$ cat src/rtl/game_link_pkg.sv
// game_link_pkg: constants shared by the host-link byte interpreter and the
// move transmitter.
//   - protocol characters exchanged with the host
//   - state encoding of the move transmitter FSM
// Optional build macro: MOVE_TX_NEWLINE_EN adds the newline states.
package game_link_pkg;

   localparam logic [7:0] CH_W  = 8'h77;
   localparam logic [7:0] CH_L  = 8'h6C;
   localparam logic [7:0] CH_C  = 8'h63;
   localparam logic [7:0] CH_R  = 8'h72;
   localparam logic [7:0] CH_B  = 8'h62;
   localparam logic [7:0] CH_OC = 8'h7B;   // '{' opens a frame
   localparam logic [7:0] CH_CC = 8'h7D;   // '}' closes a frame
   localparam logic [7:0] CH_EN = 8'h0A;   // newline terminator

   localparam logic [3:0] ST_IDLE    = 4'd0;
   localparam logic [3:0] ST_SEND_OC = 4'd1;
   localparam logic [3:0] ST_WAIT_OC = 4'd2;
   localparam logic [3:0] ST_STREAM  = 4'd3;
   localparam logic [3:0] ST_WAIT_MV = 4'd4;
   localparam logic [3:0] ST_SEND_CC = 4'd5;
   localparam logic [3:0] ST_WAIT_CC = 4'd6;
   localparam logic [3:0] ST_SEND_NL = 4'd7;
   localparam logic [3:0] ST_WAIT_NL = 4'd8;
   localparam logic [3:0] ST_DONE    = 4'd9;

   typedef enum logic [3:0] {
      S_IDLE    = ST_IDLE,
      S_SEND_OC = ST_SEND_OC,
      S_WAIT_OC = ST_WAIT_OC,
      S_STREAM  = ST_STREAM,
      S_WAIT_MV = ST_WAIT_MV,
      S_SEND_CC = ST_SEND_CC,
      S_WAIT_CC = ST_WAIT_CC,
`ifdef MOVE_TX_NEWLINE_EN
      S_SEND_NL = ST_SEND_NL,
      S_WAIT_NL = ST_WAIT_NL,
`endif
      S_DONE    = ST_DONE
   } tx_state_e;

endpackage

$ cat src/rtl/move_transmitter_if.sv
// move_transmitter_if: move stream from the game logic plus the UART TX
// load/busy handshake.
//   slave  : view of the move transmitter (consumes moves, drives the UART)
//   master : view of the environment (move producer + UART TX core)
interface move_transmitter_if;
   logic       move_valid;
   logic [7:0] move_data;
   logic       move_ready;
   logic       TxD_start;
   logic [7:0] TxD_data;
   logic       TxD_busy;

   modport slave  (input  move_valid, move_data, TxD_busy,
                   output move_ready, TxD_start, TxD_data);
   modport master (output move_valid, move_data, TxD_busy,
                   input  move_ready, TxD_start, TxD_data);
endinterface

$ cat src/rtl/move_transmitter_fifo.sv
// move_fifo: single-clock byte FIFO between the move producer and the framer.
//   clk, rst (async, active-low), push/push_data, pop/pop_data (head, valid
//   whenever !empty), full, empty.
// Pointers carry one extra wrap bit so full and empty are distinguishable.
module move_fifo #(
   parameter int FIFO_DEPTH = 8
) (
   input  logic       clk,
   input  logic       rst,
   input  logic       push,
   input  logic [7:0] push_data,
   input  logic       pop,
   output logic [7:0] pop_data,
   output logic       full,
   output logic       empty
);
   localparam int PTR_W = $clog2(FIFO_DEPTH);

   logic [7:0]     mem [FIFO_DEPTH];
   logic [PTR_W:0] wr_ptr, rd_ptr;

   assign empty    = (wr_ptr == rd_ptr);
   assign full     = (wr_ptr[PTR_W] != rd_ptr[PTR_W]) &&
                     (wr_ptr[PTR_W-1:0] == rd_ptr[PTR_W-1:0]);
   assign pop_data = mem[rd_ptr[PTR_W-1:0]];

   always_ff @(posedge clk or negedge rst) begin
      if (!rst) begin
         wr_ptr <= '0;
         rd_ptr <= '0;
      end else begin
         if (push && !full) wr_ptr <= wr_ptr + 1'b1;
         if (pop && !empty) rd_ptr <= rd_ptr + 1'b1;
      end
   end

   // Storage needs no reset: only slots between the pointers are ever read.
   always_ff @(posedge clk) begin
      if (push && !full) mem[wr_ptr[PTR_W-1:0]] <= push_data;
   end
endmodule

$ cat src/rtl/move_transmitter.sv
// move_transmitter: frames the local player's moves as '{' moves '}' and
// feeds them byte by byte to the UART TX core.
//   clk, rst (async, active-low)
//   me_game_start : pulse, our turn begins
//   turn_end      : pulse, last move of the turn has been offered
//   bus (slave)   : move_valid/move_data/move_ready, TxD_start/TxD_data/TxD_busy
//   frame_active  : high from turn start until the frame is complete
//   frame_done    : pulse once the final byte has left the UART
// Optional build macro: MOVE_TX_NEWLINE_EN appends 0x0A after '}'.
module move_transmitter
   import game_link_pkg::*;
#(
   parameter int FIFO_DEPTH = 8
) (
   input  logic               clk,
   input  logic               rst,
   input  logic               me_game_start,
   input  logic               turn_end,
   move_transmitter_if.slave  bus,
   output logic               frame_active,
   output logic               frame_done
);
   tx_state_e  state;
   logic       hold;       // first cycle of a WAIT_* state: UART busy not yet visible
   logic       end_seen;
   logic       fifo_full, fifo_empty, fifo_push, fifo_pop;
   logic [7:0] fifo_head;

   // Moves are accepted from turn start (even while '{' is going out) until
   // turn_end is seen.
   assign bus.move_ready = frame_active & ~fifo_full & ~end_seen;
   assign fifo_push      = bus.move_valid & bus.move_ready;
   assign fifo_pop       = (state == S_STREAM) & ~fifo_empty & ~bus.TxD_busy;

   move_fifo #(.FIFO_DEPTH(FIFO_DEPTH)) u_fifo (
      .clk       (clk),
      .rst       (rst),
      .push      (fifo_push),
      .push_data (bus.move_data),
      .pop       (fifo_pop),
      .pop_data  (fifo_head),
      .full      (fifo_full),
      .empty     (fifo_empty)
   );

   always_ff @(posedge clk or negedge rst) begin
      if (!rst) begin
         state         <= S_IDLE;
         hold          <= 1'b0;
         end_seen      <= 1'b0;
         frame_active  <= 1'b0;
         frame_done    <= 1'b0;
         bus.TxD_start <= 1'b0;
         bus.TxD_data  <= 8'h00;
      end else begin
         bus.TxD_start <= 1'b0;
         frame_done    <= 1'b0;
         if (frame_active && turn_end) end_seen <= 1'b1;

         case (state)
            S_IDLE: begin
               if (me_game_start) begin
                  frame_active <= 1'b1;
                  state        <= S_SEND_OC;
               end
            end
            S_SEND_OC: begin
               if (!bus.TxD_busy) begin
                  bus.TxD_data  <= CH_OC;
                  bus.TxD_start <= 1'b1;
                  hold          <= 1'b1;
                  state         <= S_WAIT_OC;
               end
            end
            S_WAIT_OC: begin
               if (hold)                hold  <= 1'b0;
               else if (!bus.TxD_busy)  state <= S_STREAM;
            end
            S_STREAM: begin
               if (fifo_pop) begin
                  bus.TxD_data  <= fifo_head;
                  bus.TxD_start <= 1'b1;
                  hold          <= 1'b1;
                  state         <= S_WAIT_MV;
               end else if (fifo_empty && end_seen) begin
                  state <= S_SEND_CC;
               end
            end
            S_WAIT_MV: begin
               if (hold)                hold  <= 1'b0;
               else if (!bus.TxD_busy)  state <= S_STREAM;
            end
            S_SEND_CC: begin
               if (!bus.TxD_busy) begin
                  bus.TxD_data  <= CH_CC;
                  bus.TxD_start <= 1'b1;
                  hold          <= 1'b1;
                  state         <= S_WAIT_CC;
               end
            end
            S_WAIT_CC: begin
               if (hold) hold <= 1'b0;
               else if (!bus.TxD_busy) begin
`ifdef MOVE_TX_NEWLINE_EN
                  state <= S_SEND_NL;
`else
                  state <= S_DONE;
`endif
               end
            end
`ifdef MOVE_TX_NEWLINE_EN
            S_SEND_NL: begin
               if (!bus.TxD_busy) begin
                  bus.TxD_data  <= CH_EN;
                  bus.TxD_start <= 1'b1;
                  hold          <= 1'b1;
                  state         <= S_WAIT_NL;
               end
            end
            S_WAIT_NL: begin
               if (hold)                hold  <= 1'b0;
               else if (!bus.TxD_busy)  state <= S_DONE;
            end
`endif
            S_DONE: begin
               frame_done   <= 1'b1;
               frame_active <= 1'b0;
               end_seen     <= 1'b0;   // overrides a turn_end landing here
               state        <= S_IDLE;
            end
            default: state <= S_IDLE;
         endcase
      end
   end
endmodule

$ cat src/flat_wrapper.sv
// flat-port wrapper written by rule: the top's interface ports become plain ports
module move_transmitter_flat import game_link_pkg::*;
#(
   parameter int FIFO_DEPTH = 8
)
  (clk, rst, me_game_start, turn_end, frame_active, frame_done, bus_move_valid, bus_move_data, bus_TxD_busy, bus_move_ready, bus_TxD_start, bus_TxD_data);
  move_transmitter_if bus_i ();
  input  logic clk;
  input  logic rst;
  input  logic me_game_start;
  input  logic turn_end;
  output logic frame_active;
  output logic frame_done;
  input wire logic [$bits(bus_i.move_valid)-1:0] bus_move_valid;
  input wire logic [$bits(bus_i.move_data)-1:0] bus_move_data;
  input wire logic [$bits(bus_i.TxD_busy)-1:0] bus_TxD_busy;
  output wire logic [$bits(bus_i.move_ready)-1:0] bus_move_ready;
  output wire logic [$bits(bus_i.TxD_start)-1:0] bus_TxD_start;
  output wire logic [$bits(bus_i.TxD_data)-1:0] bus_TxD_data;
  assign bus_i.move_valid = bus_move_valid;
  assign bus_i.move_data = bus_move_data;
  assign bus_i.TxD_busy = bus_TxD_busy;
  assign bus_move_ready = bus_i.move_ready;
  assign bus_TxD_start = bus_i.TxD_start;
  assign bus_TxD_data = bus_i.TxD_data;
  move_transmitter #(.FIFO_DEPTH(FIFO_DEPTH)) u_core (.clk(clk), .rst(rst), .me_game_start(me_game_start), .turn_end(turn_end), .bus(bus_i), .frame_active(frame_active), .frame_done(frame_done));
endmodule
$ cat config.mk
export PLATFORM = asap7
export DESIGN_NAME = move_transmitter_flat
export DESIGN_NICKNAME = d
export VERILOG_FILES = /design/src/rtl/game_link_pkg.sv /design/src/rtl/move_transmitter_if.sv /design/src/rtl/move_transmitter_fifo.sv /design/src/rtl/move_transmitter.sv /design/src/flat_wrapper.sv
export SDC_FILE = /design/constraint.sdc
export NUM_CORES = 1
export LEC_CHECK = 0
export BUFFER_PORTS_ARGS = -buffer_cell BUFx2_ASAP7_75t_R
export CAP_MARGIN = 10
export CORE_AREA = 2.5 2.5 14.2 14.4
export CORNER = BC
export DETAILED_ROUTE_END_ITERATION = 8
export DIE_AREA = 0 0 16.7 16.9
export GPL_TIMING_DRIVEN = 1
export PLACE_DENSITY = 0.81
export SLEW_MARGIN = 40
export SYNTH_ARGS = -nofsm -noshare
export SYNTH_HDL_FRONTEND = slang
export SYNTH_HIERARCHICAL = 1
export SYNTH_MINIMUM_KEEP_SIZE = 0
export SYNTH_SLANG_ARGS = --single-unit
$ cat constraint.sdc
# times in ps, capacitances in fF
create_clock -name clk -period 332 [get_ports clk]
set_clock_uncertainty 10 [all_clocks]
set_input_delay 33.2 -clock clk [delete_from_list [all_inputs] [get_ports clk]]
set_output_delay 33.2 -clock clk [all_outputs]
set_load 10 [all_outputs]
==> impl_metrics.env, run 1 <==
export IMPL_cts_setup_buffers=0
export IMPL_synth_ff_type="DFFHQNx1"
export IMPL_hold_end="u_core/u_fifo/mem[5][6]"
export IMPL_clk_latency_ps=49
export IMPL_core_region_area_um2=135
export IMPL_syn_mean_instance_area_um2=0.126
export IMPL_netlist_instances=538
export IMPL_wl_m3_um=611
export IMPL_setup_ws_ps=31.0
export IMPL_hold_start="bus_move_data[6]"
export IMPL_setup_violations=0
export IMPL_r2r_end="u_core/u_fifo/wr_ptr[3]"
export IMPL_m2Wirelength_um=525
export IMPL_grt_pass1_vias=4079
export IMPL_yosysTopAreaCell="DFFHQNx1"
export IMPL_crit_path_end_kind="flop"
export IMPL_critPathArrivalTime_ps=327
export IMPL_hpwl_um=918
export IMPL_holdPathStages=3
export IMPL_grt_max_degree=76
export IMPL_fmax_mhz=3320
export IMPL_initial_core_util_pct=50.2
export IMPL_status="finished clean"
export IMPL_crit_type="reg -> reg"
export IMPL_drtIter0Drc=186
export IMPL_dpl_worst_slack_ps=49.8
export IMPL_overflow=0
export IMPL_antenna_left=0
export IMPL_dr_wl_m4_um=129
export IMPL_report_final_slew_viol_count=0
export IMPL_num_antenna_cells=0
export IMPL_tightest_slew_ps=174
export IMPL_slew_headroom_pct=45.8
export IMPL_drc=0
export IMPL_cts_max_level=3
export IMPL_ys_seq_elements=89
export IMPL_grt_pass1_wl_um=2050
export IMPL_synth_seq_area_share_pct=41.6
export IMPL_cap_violations=0
export IMPL_numPlacedInstances=633
export IMPL_drt_total_wl_um=1290
export IMPL_post_drt_wl_per_cell_um=1.98
export IMPL_clk_pin_slew_ps=21
export IMPL_cts_buffer_depth=2
export IMPL_setup_tns_ps=0
export IMPL_grt_util_all_layers_pct=5.57
export IMPL_cp_start_kind="flop"
export IMPL_rsz0062_at_grt="no"
export IMPL_r2r_start="u_core/u_fifo/wr_ptr[0]"
export IMPL_cts_tree="done"
export IMPL_rr_worst_depth=5
export IMPL_place_congestion=0.550
export IMPL_cts_root_buf="BUFx4"
export IMPL_final_hold_violation_count=0
export IMPL_die_h_um=16.9
export IMPL_nNetsFinal=575
export IMPL_finalCoreUtilization_pct=52.7
export IMPL_min_period_ps=301
export IMPL_power_density_nw_per_um2=24500
export IMPL_dieWidth_um=16.7
export IMPL_viasPerCell=7.05
export IMPL_ys_types=35
export IMPL_r2r_slack_ps=31
export IMPL_instances_no_fill=652
export IMPL_synth_top_area_share_pct=27.6
export IMPL_holdWs_ps=3.59
export IMPL_io_pins=26
export IMPL_yosysWarnings=34
export IMPL_ctsResizeCount=0
export IMPL_cp_required_ps=358
export IMPL_power_leakage_nw=44.8
export IMPL_drive_above_1_share_pct=29.5
export IMPL_row_count=43
export IMPL_hp_class="in -> reg"
export IMPL_port_buffers=25
export IMPL_ys_async_sr_fraction_pct=28.1
export IMPL_die_area_um2=282
export IMPL_cp_max_fo=75
export IMPL_clock_sinks=89
export IMPL_num_vias=4597
export IMPL_drt_pass1_iterations=4
export IMPL_syn2layout_area_growth_pct=4.87
export IMPL_synthTopCellsByArea="DFFHQNx1 (28%), DFFASRHQNx1 (14%), AND3x1 (9.8%)"
export IMPL_fin_crit_sh_pct=90.7
export IMPL_max_vdd_ir_drop_v=0.00782
export IMPL_cts_made_buffers=9
export IMPL_syn_area_um2=67.7
## worst max-delay path, cell delays in order, from the launching register on
cell and delay, ps:
DFFASRHQNx1 63, XOR2x1 28, OR4x2 33, BUFx3 55, NAND2x2 51, XOR2x1 21
## worst max-delay path by stage
stage                              end               startpoint  depth (start not counted)  slack (ps)
6_report       u_core/u_fifo/wr_ptr[3]  u_core/u_fifo/wr_ptr[0]                          5          31
3_3_place_gp   u_core/u_fifo/mem[7][6]  u_core/u_fifo/wr_ptr[0]                          9          51
5_1_grt        u_core/u_fifo/mem[5][7]  u_core/u_fifo/wr_ptr[0]                          5          40
3_5_place_dp   u_core/u_fifo/mem[7][5]  u_core/u_fifo/wr_ptr[0]                          9          50
4_1_cts        u_core/u_fifo/wr_ptr[3]  u_core/u_fifo/wr_ptr[0]                          9          51
2_1_floorplan  u_core/u_fifo/mem[6][0]  u_core/u_fifo/rd_ptr[0]                         13          13
## cells by family (layout without fill, tap and decap cells)
group / after synthesis / in the layout / synth area share, %
AO/OA/AOI/OAI: 141 / 141 / 21.4
XOR/XNOR: 11 / 11 / 2.67
buffers and inverters: 136 / 141 / 12.8
flip-flops: 89 / 89 / 41.6
other: 2 / 25 / 0.129
AND/OR/NAND/NOR: 159 / 159 / 21.5
## layer usage
metal	vias to the layer above	part of all wire [%]	GRT usage, %
M6	0	0	0
M5	0	1.9	1.47
M1	1783	-	-
M7	-	0	0
M2	2483	41	13.4
M3	308	47	10.6
M4	23	10	1.59
## sequential cells by signal, indices dropped and copies added, names as in the netlist
name,cells
u_core/frame_done,1
u_core/u_fifo/wr_ptr,4
u_core/bus.TxD_start,1
u_core/state,4
u_core/bus.TxD_data,8
u_core/u_fifo/mem,64
u_core/end_seen,1
u_core/u_fifo/rd_ptr,4
u_core/frame_active,1
u_core/hold,1
## Yosys cell counts, types with 4 or more instances
library cell  count
AND4x1            8
AO21x2           42
AND2x2            7
BUFx6f            4
DFFASRHQNx1      25
NAND2x2           8
XNOR2x2           5
NAND2x1          26
OR3x1            14
OA211x2          28
NOR2x1           15
DFFHQNx1         64
INVx1            90
AND3x1           76
OA21x2           17
BUFx12f           5
BUFx2            30
AO21x1           45
## power breakdown
part / internal (W) / switching, W
registers: 0.000566 / 0.0000817
clock network: 0.000126 / 0.000145
logic: 0.000377 / 0.000446
## cells in the final DEF (no fill, tap or decap), types with 25 or more instances in the layout
| master | synthesis | routed |
|---|---|---|
| BUFx2 | 30 | 30 |
| AO21x1 | 45 | 45 |
| INVx1 | 90 | 90 |
| DFFASRHQNx1 | 25 | 25 |
| DFFHQNx1 | 64 | 64 |
| NAND2x1 | 26 | 26 |
| OA211x2 | 28 | 28 |
| AO21x2 | 42 | 42 |
| TIEHIx1 | 2 | 25 |
| AND3x1 | 76 | 75 |
## stage by stage
| step | instance area, um^2 | power, W |
|---|---|---|
| 2_1_floorplan | 68.7 | 0.00148 |
| 5_1_grt | 71.0 | 0.00179 |
| 3_5_place_dp | 68.9 | 0.00148 |
| 6_report | 71.0 | 0.00174 |
| 3_3_place_gp | 68.9 | 0.00147 |
| 4_1_cts | 71.0 | 0.00174 |
## final cells by class
class | instances | area, um^2
Tap cell | 86 | 2.51
Fill cell | 695 | 63.8
Clock inverter | 3 | 0.277
Clock buffer | 13 | 1.62
Timing Repair Buffer | 32 | 2.39
Tie cell | 25 | 1.09
Multi-Input combinational cell | 311 | 30.9
Inverter | 93 | 4.14
Sequential cell | 89 | 28.1
## timing repair
| action | in CTS | in global routing |
|---|---|---|
| endpoints found under the setup margin | 0 | 0 |
| hold buffers | 3 | 0 |
| endpoints found under the hold margin | 26 | 0 |
Power figures use the tool's default switching activity.
==> run 2: changes to the inputs <==
--- a/config.mk
+++ b/config.mk
@@ -7,10 +7,11 @@
 export LEC_CHECK = 0
 export BUFFER_PORTS_ARGS = -buffer_cell BUFx2_ASAP7_75t_R
 export CAP_MARGIN = 10
-export CORE_AREA = 2.5 2.5 14.2 14.4
+export CORE_AREA = 2.5 2.5 13.2 15.5
 export CORNER = BC
+export CTS_BUF_LIST = BUFx8_ASAP7_75t_R BUFx16f_ASAP7_75t_R
 export DETAILED_ROUTE_END_ITERATION = 8
-export DIE_AREA = 0 0 16.7 16.9
+export DIE_AREA = 0 0 15.7 18
 export GPL_TIMING_DRIVEN = 1
 export PLACE_DENSITY = 0.81
 export SLEW_MARGIN = 40
@@ -19,3 +20,4 @@
 export SYNTH_HIERARCHICAL = 1
 export SYNTH_MINIMUM_KEEP_SIZE = 0
 export SYNTH_SLANG_ARGS = --single-unit
+export TNS_END_PERCENT = 10
==> run 2 against run 1 <==
Against the previous run: register-to-register slack better by 2 ps; fmax up 0.51%; non-clock buffer count down 2; final area up 0.57%; critical endpoint is now u_core/u_fifo/mem[0][4].
==> impl_metrics.env, run 2 (synthesized netlist as in run 1, its figures left out) <==
export IMPL_status="finished clean"
export IMPL_drive_above_1_share_pct=29.1
export IMPL_cp_required_ps=356
export IMPL_initial_core_util_pct=50.2
export IMPL_setup_tns_ps=0
export IMPL_cts_made_buffers=9
export IMPL_r2r_slack_ps=32
export IMPL_slowest_stage="DFFASRHQNx1"
export IMPL_overflow=0
export IMPL_cts_root_buf="BUFx8"
export IMPL_post_drt_wl_per_cell_um=1.90
export IMPL_min_period_ps=300
export IMPL_hold_end="u_core/end_seen"
export IMPL_cts_tree="done"
export IMPL_nNetsFinal=573
export IMPL_max_vdd_ir_drop_v=0.0115
export IMPL_most_common_layout_cells="INVx1 (91), AND3x1 (75), DFFHQNx1 (64), AO21x1 (45), AO21x2 (42)"
export IMPL_drc=0
export IMPL_grt_pass1_wl_um=2000
export IMPL_crit_type="reg -> reg"
export IMPL_die_area_um2=283
export IMPL_num_antenna_cells=0
export IMPL_report_final_slew_viol_count=0
export IMPL_drtIter0Drc=122
export IMPL_syn2layout_area_growth_pct=5.47
export IMPL_path_depth=5
export IMPL_place_congestion=0.581
export IMPL_cp_startpoint="u_core/u_fifo/wr_ptr[1]"
export IMPL_grt_pass1_vias=4084
export IMPL_holdPathStages=3
export IMPL_multi_input_area_um2=30.9
export IMPL_row_count=47
export IMPL_io_pins=26
export IMPL_fill_cells=685
export IMPL_hold_start="turn_end"
export IMPL_fin_crit_sh_pct=90.2
export IMPL_grt_util_all_layers_pct=5.32
export IMPL_clk_latency_ps=42
export IMPL_power_density_nw_per_um2=24800
export IMPL_final_hold_violation_count=0
export IMPL_seq_area_um2=28.1
export IMPL_cp_start_kind="flop"
export IMPL_num_vias=4491
export IMPL_fmax_mhz=3340
export IMPL_cts_buffer_depth=2
export IMPL_hp_class="in -> reg"
export IMPL_rr_worst_depth=5
export IMPL_r2r_end="u_core/u_fifo/mem[0][4]"
export IMPL_port_buffers=25
export IMPL_mostFrequentLayoutCell="INVx1"
export IMPL_rsz0062_at_grt="no"
export IMPL_power_leakage_nw=45.1
export IMPL_setup_violations=0
export IMPL_clock_sinks=89
export IMPL_holdWs_ps=5.02
export IMPL_path_cells="XOR2x2 > OR4x2 > BUFx3 > NAND2x2 > AO21x2"
export IMPL_slew_headroom_pct=39.0
export IMPL_cap_violations=0
export IMPL_drt_total_wl_um=1250
export IMPL_grt_max_degree=76
export IMPL_antenna_left=0
export IMPL_viasPerCell=6.83
export IMPL_cts_max_level=3
export IMPL_cp_max_fo=75
export IMPL_path_buf_inv=1
export IMPL_drt_pass1_iterations=4
export IMPL_dieWidth_um=15.7
export IMPL_crit_path_end_kind="flop"
export IMPL_r2r_start="u_core/u_fifo/wr_ptr[1]"
export IMPL_hpwl_um=917
export IMPL_core_region_area_um2=135
export IMPL_critPathMaxStageDelay_ps=64
export IMPL_tightest_slew_ps=195
export IMPL_largest_reg_flops=64
export IMPL_die_h_um=18
export IMPL_critPathTopFamily="simple AND/OR/NAND/NOR gates"
export IMPL_critPathArrivalTime_ps=323
export IMPL_clk_pin_slew_ps=14
-- run 2: worst max path at each step --
stage | end | slack [ps]
3_5_place_dp | u_core/u_fifo/mem[6][4] | 52
4_1_cts | u_core/bus.TxD_data[1] | 53
6_report | u_core/u_fifo/mem[0][4] | 32
3_3_place_gp | u_core/u_fifo/mem[6][7] | 56
2_1_floorplan | u_core/u_fifo/mem[6][0] | 13
5_1_grt | u_core/u_fifo/mem[3][5] | 32
-- run 2: what timing repair did --
item / CTS / global route
setup buffers: 0 / 0
hold endpoints to repair: 25 / 0
gates resized for setup: 0 / 0
hold buffers: 1 / 0
-- run 2: routing by layer --
| metal | track usage, % | routed length (um) | up-vias |
|---|---|---|---|
| M5 | 1.93 | 31 | 0 |
| M1 | - | - | 1779 |
| M4 | 1.03 | 110 | 19 |
| M6 | 0 | 0 | 0 |
| M7 | 0 | 0 | - |
| M3 | 10.3 | 603 | 236 |
| M2 | 12.5 | 503 | 2457 |
-- run 2: per-stage QoR --
stage          cells  utilization, %  area (um^2)  worst slack, ps  total power [W]
6_report         658            52.9         71.4             32.5          0.00177
5_1_grt          658            52.9         71.4             32.4          0.00182
4_1_cts          658            52.9         71.4             53.4          0.00176
3_5_place_dp     641            51.2         69.1             52.4          0.00148
3_3_place_gp     641            51.2         69.1             55.8          0.00147
2_1_floorplan    561               -         68.7             13.5          0.00148
-- run 2: where the power goes --
part | leakage (nW) | switching, W | internal, W | total [W]
sequential | 13.5 | 0.0000811 | 0.000570 | 0.000651
combinational | 29.7 | 0.000446 | 0.000377 | 0.000823
clock | 1.84 | 0.000139 | 0.000154 | 0.000294
total | 45.1 | 0.000667 | 0.00110 | 0.00177
-- run 2: final cells by class --
class | instances | share of cell area [%]
Multi-Input combinational cell | 311 | 43.2
Sequential cell | 89 | 39.4
Inverter | 93 | 5.80
Tap cell | 94 | 3.84
Timing Repair Buffer | 30 | 3.14
Clock buffer | 11 | 2.69
Tie cell | 25 | 1.53
Clock inverter | 5 | 0.408
-- run 2: worst min-delay path, cell delays in order --
cell    delay (ps)
BUFx2           10
AO21x1          13
OA21x2          11
==> run 3: changes to the inputs <==
--- a/config.mk
+++ b/config.mk
@@ -7,13 +7,13 @@
 export LEC_CHECK = 0
 export BUFFER_PORTS_ARGS = -buffer_cell BUFx2_ASAP7_75t_R
 export CAP_MARGIN = 10
-export CORE_AREA = 2.5 2.5 13.2 15.5
+export CORE_AREA = 2.5 2.5 13.8 16.3
 export CORNER = BC
 export CTS_BUF_LIST = BUFx8_ASAP7_75t_R BUFx16f_ASAP7_75t_R
 export DETAILED_ROUTE_END_ITERATION = 8
-export DIE_AREA = 0 0 15.7 18
+export DIE_AREA = 0 0 16.3 18.8
 export GPL_TIMING_DRIVEN = 1
-export PLACE_DENSITY = 0.81
+export PLACE_DENSITY = 0.77
 export SLEW_MARGIN = 40
 export SYNTH_ARGS = -nofsm -noshare
 export SYNTH_HDL_FRONTEND = slang
==> constraint.sdc (replaced) <==
# times in ps, capacitances in fF
create_clock -name clk -period 250 [get_ports clk]
set_clock_uncertainty 10 [all_clocks]
set_input_delay 25 -clock clk [delete_from_list [all_inputs] [get_ports clk]]
set_output_delay 25 -clock clk [all_outputs]
set_load 10 [all_outputs]
==> run 3 against run 2 <==
Against the previous run: the run now ends with negative setup slack unresolved; clock-buffer cell count decreased by 1; sequential power rose by 29%; fmax rose by 9.2%; via count is 1.7% higher; highest routed layer unchanged; clock power is 47% higher; largest power group unchanged; final cell count is 4.6% higher; setup slack got worse by 57 ps; sequential share of layout area is 2.0 points lower; final area grew 5.4%; first-iteration DRC count rose by 20%; wire length grew 1.3%.
==> impl_metrics.env, run 3 (synthesized netlist as in run 1, its figures left out) <==
export IMPL_cp_start_kind="flop"
export IMPL_nNetsFinal=597
export IMPL_io_pins=26
export IMPL_drt_pass1_iterations=2
export IMPL_drt_total_wl_um=1270
export IMPL_grtUsagem2_pct=11.4
export IMPL_drive_above_1_share_pct=33.7
export IMPL_intPower_w=0.00152
export IMPL_clock_sinks=89
export IMPL_syn2layout_area_growth_pct=11.2
export IMPL_grt_max_degree=75
export IMPL_final_hold_violation_count=0
export IMPL_critPathArrivalTime_ps=292
export IMPL_core_region_area_um2=152
export IMPL_tightest_slew_ps=148
export IMPL_most_common_layout_cells="INVx1 (89), AND3x1 (73), DFFHQNx1 (64), AO21x1 (45), AO21x2 (42)"
export IMPL_report_final_slew_viol_count=0
export IMPL_min_period_ps=274
export IMPL_slew_headroom_pct=53.8
export IMPL_rsz0062_at_grt="yes"
export IMPL_num_antenna_cells=0
export IMPL_num_vias=4566
export IMPL_failed_checks="negative setup slack"
export IMPL_overflow=0
export IMPL_hpwl_um=935
export IMPL_cts_max_level=3
export IMPL_cts_buffer_depth=2
export IMPL_cap_violations=0
export IMPL_clk_pin_slew_ps=15
export IMPL_power_leakage_nw=49.3
export IMPL_post_drt_wl_per_cell_um=1.84
export IMPL_row_count=50
export IMPL_switching_share_pct=37.8
export IMPL_cts_root_buf="BUFx8"
export IMPL_cts_made_buffers=9
export IMPL_crit_type="reg -> reg"
export IMPL_clk_latency_ps=42
export IMPL_hp_class="in -> reg"
export IMPL_grt_pass1_wl_um=2060
export IMPL_viasPerCell=6.64
export IMPL_cp_required_ps=268
export IMPL_die_area_um2=306
export IMPL_switching_power_w=0.000924
export IMPL_status="finished with violations"
export IMPL_antenna_left=0
export IMPL_place_congestion=0.543
export IMPL_fin_crit_sh_pct=110
export IMPL_holdWs_ps=3.32
export IMPL_cts_tree="done"
export IMPL_largest_reg_flops=64
export IMPL_cp_max_fo=74
export IMPL_die_h_um=18.8
export IMPL_grt_m3_usage_pct=10.9
export IMPL_crit_path_end_kind="flop"
export IMPL_drtIter0Drc=146
export IMPL_mostFrequentLayoutCell="INVx1"
export IMPL_placed_area_um2=71.7
export IMPL_fmax_mhz=3650
export IMPL_design_area_um2=75.3
export IMPL_p_comb_share_pct=48.1
export IMPL_drc=0
export IMPL_max_vdd_ir_drop_v=0.0185
export IMPL_grt_pass1_vias=4344
export IMPL_initial_core_util_pct=44.7
export IMPL_fill_cells=789
export IMPL_busiest_layer="M2"
export IMPL_setup_ws_ps=-24.2
export IMPL_port_buffers=25
export IMPL_setup_violations=52
export IMPL_dieWidth_um=16.3
export IMPL_power_density_nw_per_um2=32500
export IMPL_grt_util_all_layers_pct=5.14
export IMPL_power_frac_seq_pct=34.3
export IMPL_power_frac_clock_pct=17.6
export IMPL_use_m4_pct=1.24
## run 3: cell types whose count changed in the layout (fill, tap and decap cells not counted), moves of 2 or more
| cell | delta |
|---|---|
| BUFx6f | +7 |
| AND4x2 | +6 |
| INVx2 | -2 |
| BUFx2 | +2 |
| BUFx8 | -2 |
| INVx1 | -2 |
| AND4x1 | -6 |
| CKINVDCx5p33 | +2 |
| AND3x1 | -2 |
| BUFx3 | +12 |
| BUFx4f | +2 |
## run 3: layer usage
layer | up-vias | routed length [um]
M1 | 1828 | -
M7 | - | 0
M5 | 0 | 25
M6 | 0 | 0
M4 | 19 | 99
M2 | 2510 | 486
M3 | 209 | 654
## run 3: worst max-delay path, stage by stage (launching register included)
cell,delay (ps)
DFFASRHQNx1,51
XOR2x1,23
OR4x2,34
BUFx3,19
BUFx12f,16
NAND2x2,24
BUFx6f,19
XOR2x1,15
## run 3: cell type report
cell class,count,area [um^2],area share (%)
flip-flops and latches,89,28.1,37.4
inverters,93,4.18,5.56
clock buffers,10,1.90,2.52
multi-input cells,311,31.1,41.3
clock inverters,6,0.977,1.30
repair buffers,54,4.96,6.58
tie cells,25,1.09,1.45
well taps,100,2.92,3.87
## run 3: power by group through the flow
stage	registers (W)	clock network [W]	logic, W
finish	0.000838	0.000431	0.00118
global route	0.000845	0.000449	0.00123
CTS	0.000838	0.000432	0.00117
detailed placement	0.000856	0	0.00116
global placement	0.000853	0	0.00115
floorplan	0.000841	0	0.00113
## run 3: worst paths after layout
path	from	endpoint	slack, ps	cells after the start
min reg2reg	u_core/bus.TxD_data[1]	u_core/bus.TxD_data[1]	29	1
max reg2reg	u_core/u_fifo/rd_ptr[0]	u_core/u_fifo/wr_ptr[3]	-24	7
min	bus_move_data[7]	u_core/u_fifo/mem[2][7]	3	3
max in group asynchronous	rst	u_core/bus.TxD_data[5]	207	3
max	u_core/u_fifo/rd_ptr[0]	u_core/u_fifo/wr_ptr[3]	-24	7
min in group asynchronous	rst	u_core/frame_done	5	3
## run 3: stage by stage
step	worst slack [ps]	power (W)	std cells	utilization (%)	setup TNS, ps
6_report	-24.2	0.00244	688	49.7	-807
5_1_grt	-1.52	0.00252	688	49.7	-5.16
4_1_cts	0.381	0.00244	687	49.3	0
3_5_place_dp	-4.95	0.00202	668	47.3	-25.0
3_3_place_gp	-0.623	0.00200	668	47.3	-2.11
2_1_floorplan	-43.3	0.00197	561	-	-2721
## run 3: timing repair
item	CTS	global route
hold buffers	3	0
gates resized for setup	2	14
endpoints found under the hold margin	26	0
setup buffers	0	1
endpoints found under the setup margin	5	63
pin swaps	0	3
